`src/rtl/mul_pkg.sv`:
```
// mul_pkg: shared types and sizing for the shared-multiplier arbiter.
package mul_pkg;
    typedef enum logic {IDLE, BUSY} state_t;
    localparam int DEF_WIDTH   = 32;
    localparam int DEF_LATENCY = 6;
    function automatic int prod_width(input int w);
        return 2 * w;
    endfunction
endpackage

```
`src/rtl/mul_share_arbiter_rr_pick.sv`:
```
// rr_pick: round-robin first-set pick starting at ptr_i, via a double-width mask.
module rr_pick #(
    parameter int NUM_REQ = 4,
    parameter int PW = $clog2(NUM_REQ)
) (
    input  logic [NUM_REQ-1:0] req_i,
    input  logic [PW-1:0]      ptr_i,
    output logic [NUM_REQ-1:0] grant_o,
    output logic [PW-1:0]      idx_o,
    output logic               any_o
);
    logic [NUM_REQ-1:0]   mask;
    logic [2*NUM_REQ-1:0] dbl, iso;
    always_comb begin
        mask = ~((NUM_REQ'(1) << ptr_i) - NUM_REQ'(1));
        // lower half holds requesters at or above ptr, upper half covers the wrap
        dbl = {req_i, req_i & mask};
        iso = dbl & (~dbl + (2*NUM_REQ)'(1));
        grant_o = iso[NUM_REQ-1:0] | iso[2*NUM_REQ-1:NUM_REQ];
        any_o = |req_i;
        idx_o = '0;
        for (int i = 0; i < NUM_REQ; i++)
            if (grant_o[i]) idx_o = PW'(i);
    end
endmodule

```
`src/rtl/mul_share_arbiter.sv`:
```
// mul_share_arbiter: round-robin sharing of one signed multiplier held stable for LATENCY cycles.
module mul_share_arbiter
    import mul_pkg::*;
#(
    parameter int NUM_REQ = 4,
    parameter int WIDTH   = DEF_WIDTH,
    parameter int LATENCY = DEF_LATENCY
) (
    input  logic                          clk,
    input  logic                          rst,
    input  logic [NUM_REQ-1:0]            req_valid,
    output logic [NUM_REQ-1:0]            req_ready,
    input  logic [NUM_REQ*WIDTH-1:0]      req_a,
    input  logic [NUM_REQ*WIDTH-1:0]      req_b,
    output logic [NUM_REQ-1:0]            resp_valid,
    output logic [prod_width(WIDTH)-1:0]  resp_c,
    output logic                          busy
);
    localparam int PW  = $clog2(NUM_REQ);
    localparam int CW  = (LATENCY > 1) ? $clog2(LATENCY) : 1;
    localparam int PRW = prod_width(WIDTH);

    state_t                  state_q, state_d;
    logic [PW-1:0]           ptr_q, owner_q, g_idx;
    logic [CW-1:0]           cnt_q;
    logic signed [WIDTH-1:0] op_a_q, op_b_q;
    logic signed [PRW-1:0]   prod, resp_c_q;
    logic [NUM_REQ-1:0]      grant, resp_valid_q, owner_oh;
    logic                    any, hs, done;

    rr_pick #(.NUM_REQ(NUM_REQ)) u_pick (
        .req_i   (req_valid),
        .ptr_i   (ptr_q),
        .grant_o (grant),
        .idx_o   (g_idx),
        .any_o   (any)
    );

    // multicycle path: operands stay frozen for the whole BUSY phase
    assign prod     = op_a_q * op_b_q;
    assign hs       = |(req_valid & req_ready);
    assign done     = (state_q == BUSY) && (cnt_q == '0);
    assign owner_oh = NUM_REQ'(1) << owner_q;

    always_ff @(posedge clk or posedge rst)
        if (rst) state_q <= IDLE;
        else     state_q <= state_d;

    always_comb
        state_d = (state_q == IDLE) ? (hs ? BUSY : IDLE) : (done ? IDLE : BUSY);

    always_comb begin
        req_ready = (state_q == IDLE && any) ? grant : '0;
        busy      = (state_q == BUSY);
    end

    always_ff @(posedge clk or posedge rst) begin
        if (rst) begin
            ptr_q        <= '0;
            owner_q      <= '0;
            cnt_q        <= '0;
            op_a_q       <= '0;
            op_b_q       <= '0;
            resp_c_q     <= '0;
            resp_valid_q <= '0;
        end else begin
            resp_valid_q <= done ? owner_oh : '0;
            if (hs) begin
                op_a_q  <= req_a[g_idx*WIDTH +: WIDTH];
                op_b_q  <= req_b[g_idx*WIDTH +: WIDTH];
                owner_q <= g_idx;
                cnt_q   <= CW'(LATENCY - 1);
                ptr_q   <= (g_idx == PW'(NUM_REQ - 1)) ? '0 : g_idx + 1'b1;
            end else if (state_q == BUSY && !done) begin
                cnt_q <= cnt_q - 1'b1;
            end
            if (done) resp_c_q <= prod;
        end
    end

    assign resp_valid = resp_valid_q;
    assign resp_c     = resp_c_q;
endmodule

```
`config.mk`:
```
export PLATFORM = ihp-sg13g2
export DESIGN_NAME = mul_share_arbiter
export DESIGN_NICKNAME = d
export VERILOG_FILES = /design/src/rtl/mul_pkg.sv /design/src/rtl/mul_share_arbiter_rr_pick.sv /design/src/rtl/mul_share_arbiter.sv
export SDC_FILE = /design/constraint.sdc
export NUM_CORES = 2
export LEC_CHECK = 0
export ABC_AREA = 1
export BUFFER_PORTS_ARGS = -buffer_cell sg13g2_buf_1
export CAP_MARGIN = 10
export CORE_ASPECT_RATIO = 1.25
export CORE_MARGIN = 20
export CORE_UTILIZATION = 30
export DETAILED_ROUTE_END_ITERATION = 12
export GPL_TIMING_DRIVEN = 0
export PLACE_DENSITY_LB_ADDON = 0.08
export SETUP_SLACK_MARGIN = 0.2
export SYNTH_ARGS = -nofsm -noshare
export SYNTH_HDL_FRONTEND = slang
export SYNTH_SLANG_ARGS = --single-unit
```
`constraint.sdc`:
```
create_clock -name clk -period 7.6 [get_ports clk]
set_input_delay 1.9 -clock clk [delete_from_list [all_inputs] [get_ports clk]]
set_output_delay 1.9 -clock clk [all_outputs]
set_load 0.01 [all_outputs]
```
# --- Yosys cells after proc, flatten, opt, wreduce, memory -nomap -nowiden ---
# Cells that the tools add are included.
word_totals:
  output_inout_bits: 73
  mem_count: 0
  inputBits: 262
  wordCells: 44
  latchBits: 0
  romBits: 0
  ram_bits: 0
  regBits: 140
classes:
  n_eq_ne: 1
  magnitude_cmp: 0
  n_div: 0
  mul: 1
  mux: 11
  reduce_logical: 8
  n_shift: 4
  bitwise: 7
  n_addsub: 4
ops:
  columns: ["cell", "n"]
  rows:
  - ["$shiftx 128x8->32", 2]
  - ["$mul 32x32->64", 1]
  - ["$add 8x1->8 const B", 1]
  - ["$and 4x4->4", 2]
  - ["$and 8x8->8", 1]
  - ["$mux 4", 2]
  - ["$not 8->8", 1]
  - ["$reduce_or 4->1", 2]
  - ["$shl 1x2->4 const A", 2]
  - ["$mux 2", 3]
  - ["$mux 3", 2]
  - ["$mux 1", 4]
  - ["$not 4->4", 1]
  - ["$or 4x4->4", 1]
  - ["$sub 4x2->4 const B", 1]
  - ["$logic_and 1x1->1", 3]
  - ["$logic_not 3->1", 1]
  - ["$sub 3x1->3 const B", 1]
  - ["$add 2x1->2 const B", 1]
  - ["$eq 2x2->1 const B", 1]
  - ["$reduce_bool 2->1", 1]
  - ["$logic_not 1->1", 1]
  - ["$not 1->1", 1]

# --- Logic depth before layout (Yosys ltp) ---
depth:
  word_depth: 13
  ltp_mapped: 75
  depth_no_buf: 73

# --- By module ---
# Synthesis repeated with hierarchy kept, for this count alone.
hier_totals:
  hier_cells: 8548
  hier_area_um2: 92061.4
by_module_without_submodules:
  columns: ["module", "cells_per_inst", "seq_area_each_um2", "area_each_um2", "n_inst"]
  rows:
  - ["mul_share_arbiter", 8518, 6858.4, 91796.5, 1]
  - ["rr_pick", 30, 0.0, 264.9, 1]

# --- Worst setup path before layout ---
# No wires, ideal clock.
synth_path:
  path_kind: "input to output"
  startpoint: "input req_valid[0]"
  endpoint: "output req_ready[1]"
  path_stages: 8
  n_path_buf: 4
  required_time_ns: 5.700
  t_arrival_ns: 2.670
  slack_ns: 3.030
  cell_sequence: "buf_1 -> nor2b_1 -> nor2_1 -> a21oi_1 -> buf_1 -> buf_1 -> buf_1 -> nor2_1"
synth_via:
  elab_chain_len: 6
  elab_cells_between_ends: 8
  classes_between: "add/sub (1); mux (1); bitwise (4); reduce/logical (2)"
synth_rtl:
  columns: ["element", "line", "rtl"]
  rows:
  - ["start: declaration", "mul_share_arbiter.sv:11", "input logic [NUM_REQ-1:0] req_valid,"]
  - ["$and 4x4->4", "mul_share_arbiter_rr_pick.sv:17", "dbl = {req_i, req_i & mask};"]
  - ["$not 8->8", "mul_share_arbiter_rr_pick.sv:18", "iso = dbl & (~dbl + (2*NUM_REQ)'(1));"]
  - ["$add 8x1->8", "mul_share_arbiter_rr_pick.sv:18", null]
  - ["$and 8x8->8", "mul_share_arbiter_rr_pick.sv:18", null]
  - ["$or 4x4->4", "mul_share_arbiter_rr_pick.sv:19", "grant_o = iso[NUM_REQ-1:0] | iso[2*NUM_REQ-1:NUM_REQ];"]
  - ["$mux 4 *", "mul_share_arbiter.sv:53", "req_ready = (state_q == IDLE && any) ? grant : '0;"]
  - ["end: declaration", "mul_share_arbiter.sv:12", "output logic [NUM_REQ-1:0] req_ready,"]
# Mark *: on every way between the ends. The rest lies on a longest branch, timed or not.

# --- Worst setup path after layout ---
layout_path:
  startpoint: "register op_a_q[0]"
  endpoint: "register resp_c_q[60] (netlist: resp_c[60])"
layout_via:
  elab_chain_len: 1
layout_rtl:
  columns: ["element", "line", "rtl"]
  rows:
  - ["start: declaration", "mul_share_arbiter.sv:26", "logic signed [WIDTH-1:0] op_a_q, op_b_q;"]
  - ["start signal: assignment", "mul_share_arbiter.sv:69", "op_a_q <= req_a[g_idx*WIDTH +: WIDTH];"]
  - ["$mul 32x32->64", "mul_share_arbiter.sv:40", "assign prod = op_a_q * op_b_q;"]
  - ["end signal: assignment", "mul_share_arbiter.sv:77", "if (done) resp_c_q <= prod;"]
  - ["end: declaration", "mul_share_arbiter.sv:27", "logic signed [PRW-1:0] prod, resp_c_q;"]
# No other way between the ends.
# A chain may end at the register's enable or synchronous reset.

==> impl_metrics.json <==
{
  "yosysWarnings": 1,
  "antenna_found_initial": 14,
  "setup_viol": 0,
  "firstDrtPassIters": 5,
  "fin_cells": 9301,
  "wl_metal2_mm": 164,
  "routed_wl_mm": 309,
  "yosysUniqueCellTypes": 36,
  "path_class": "reg2reg",
  "synth_top_area_share_pct": 18.3,
  "path_clk_slew_ns": 0.03,
  "portBuffers": 333,
  "endpoint_kind": "register",
  "synthFlopType": "dfrbpq_1",
  "die_y_um": 658,
  "fmax_mhz": 148,
  "syn_area_um2": 91500,
  "routed.top_layer": "Metal5",
  "cp-start-kind": "register",
  "worstSetupStartpoint": "op_a_q[0]$_DFFE_PP0P_",
  "dieArea_um2": 351000,
  "hold_ws_ns": 0.266,
  "grt_pass1_vias": 52900,
  "ctsHtreeMaxLevel": 5,
  "grt_max_degree": 17,
  "place_congestion": 0.554,
  "dp.final_hpwl_mm": 275,
  "rsz0062_at_grt": "no",
  "finClkSkew_ns": 0.0390,
  "cp_slowest_cell": "buf_1",
  "reg2reg_to": "resp_c[60]$_DFFE_PP0P_",
  "cp_max_fo": 8,
  "synth_seq_area_share_pct": 7.49,
  "hold_class": "reg2reg",
  "hold_viol_final": 0,
  "cts_made_buffers": 49,
  "final_cell_area_um2": 98600,
  "relSlewSlack_pct": 72.4,
  "cts_sinks": 140,
  "num_rows": 162,
  "coreArea_um2": 302000,
  "place_area_um2": 96200,
  "wl_per_cell_um": 33.2,
  "fin_setup_tns_ns": 0,
  "cap_violations": 0,
  "violations": "max-fanout violations",
  "cts.path.max_buffers": 3,
  "post-route-min-period_ns": 6.76,
  "final_layout_size_suffix_gt1_share_pct": 7.15,
  "cts_root_buffer": "buf_16",
  "crit_path_end": "resp_c[60]$_DFFE_PP0P_",
  "initial_core_util_pct": 30.3,
  "drc": 0,
  "yosys.area.top_type": "xor2_1",
  "timing.critical_path.mode_cell": "nand2_2",
  "worstPathRequired_ns": 7.82,
  "cp_data_arrival_time_ns": 6.98,
  "synth_commonest_cells": "nand2_1, xor2_1, xnor2_1",
  "grt_usage_pct": 11.1,
  "fin_nets": 9548,
  "synth-seq-cells": 140,
  "period_share_pct": 88.9,
  "yosys-top-cells-area": "xor2_1, xnor2_1, nand2_1, dfrbpq_1, a21oi_1",
  "ff2ff_setup_slack_ns": 0.84,
  "dr_wl_metal4_mm": 17.8,
  "wl_metal3_mm": 127,
  "synth_nets": 8852,
  "die_w_um": 534,
  "status": "finished with violations",
  "drtAntennaViolNets": 0,
  "worstMarginPinSlew_ns": 0.692,
  "drt_iter0_drc": 2961,
  "placedCellCount": 9235,
  "grt_pass1_wl_mm": 427,
  "drv_fanout": 1,
  "yosysMostFrequentCell": "nand2_1",
  "r2r_cells": 51,
  "taps": 0,
  "vias_per_cell": 5.88,
  "clk_latency_ns": 0.37,
  "reg2reg_from": "op_a_q[0]$_DFFE_PP0P_",
  "max_stage_delay_ns": 0.33,
  "syn_inst": 8590,
  "cts_tree": "done",
  "area_delta_synth_final_pct": 7.69,
  "ios": 335,
  "slew_violations": 0,
  "syn_avg_cell_area_um2": 10.7,
  "grt-ovfl-total": 0,
  "num_vias": 54700
}
## through the flow
| stage | setup slack (ns) | utilization, % |
|---|---|---|
| finish | 0.842 | 32.6 |
| global route | 0.202 | 32.6 |
| CTS | 0.367 | 32.6 |
| detailed placement | 0.431 | 31.8 |
| global placement | 0.677 | 31.1 |
| floorplan | 3.03 | - |
## cell type report
type	count	area [um^2]
diodes	5	27.2
plain buffers	444	6030
clock buffers	49	2220
clock inverters	12	65.3
fillers	21200	204000
inverters	836	4610
multi-input cells	7170	74000
flip-flops and latches	140	6860
repair buffers	645	4710
## flip-flops by register name (all words and copies together), names as in the netlist
signal / flops
busy: 1
cnt_q: 3
op_a_q: 32
op_b_q: 32
owner_q: 2
ptr_q: 2
resp_c: 64
resp_valid: 4
## worst min-delay path by stage
stage | startpoint | end | slack, ns | cells past startpoint
2_1_floorplan | owner_q[1]$_DFFE_PP0P_ | resp_valid[0]$_DFF_PP0_ | 0.25 | 1
3_3_place_gp | owner_q[0]$_DFFE_PP0P_ | resp_valid[2]$_DFF_PP0_ | 0.26 | 1
3_5_place_dp | owner_q[1]$_DFFE_PP0P_ | resp_valid[1]$_DFF_PP0_ | 0.26 | 1
4_1_cts | owner_q[1]$_DFFE_PP0P_ | resp_valid[1]$_DFF_PP0_ | 0.26 | 1
5_1_grt | owner_q[1]$_DFFE_PP0P_ | resp_valid[1]$_DFF_PP0_ | 0.28 | 1
6_report | owner_q[1]$_DFFE_PP0P_ | resp_valid[1]$_DFF_PP0_ | 0.27 | 1
## timing repair
item / in CTS / in global routing
resized for setup: 0 / 12
setup endpoints to repair: 0 / 13
hold buffers: 0 / 0
setup buffers: 0 / 0
## critical path, delay by kind of cell, from the launching register on
kind / cells / cell delay (ns)
buf+inv: 8 / 1.41
flops: 1 / 0.19
simple gates: 27 / 2.15
compound gates: 2 / 0.21
xor+xnor: 14 / 2.65
## cell families (layout without fill, tap and decap cells)
group                  after synthesis  after routing  share of synthesized area (%)
AO/OA/AOI/OAI                     1340           1340                           15.1
XOR/XNOR                          2052           2052                           32.5
flip-flops                         140            140                           7.49
AND/OR/NAND/NOR                   3778           3778                           33.2
buffers and inverters             1280           1986                           11.6
other                                0              5                              0
## per-layer routing
metal	global-route usage, %	up-vias
Metal2	27.9	25200
Metal1	-	28100
Metal5	0	-
Metal4	0.911	20
Metal3	16.7	1356
## placed cells by master, fill, tap and decap left out, drive strengths merged, types with 3 or more instances in the layout
master / netlist / final
dfrbpq: 140 / 140
nand3: 294 / 294
nand2: 1967 / 1967
o21ai: 268 / 268
a21o: 306 / 306
a21oi: 654 / 654
buf: 443 / 1137
a221oi: 76 / 76
xnor2: 895 / 895
inv: 836 / 848
nand2b: 233 / 233
or2: 11 / 11
nand4: 3 / 3
a22oi: 36 / 36
nor3: 39 / 39
nand3b: 29 / 29
nor2: 731 / 731
nor2b: 184 / 184
and2: 286 / 286
xor2: 1157 / 1157
antennanp: 0 / 5
Power is left out: the tool's default activity adds up to more than one toggle a clock period on the data nets, which glitch-free logic cannot reach.
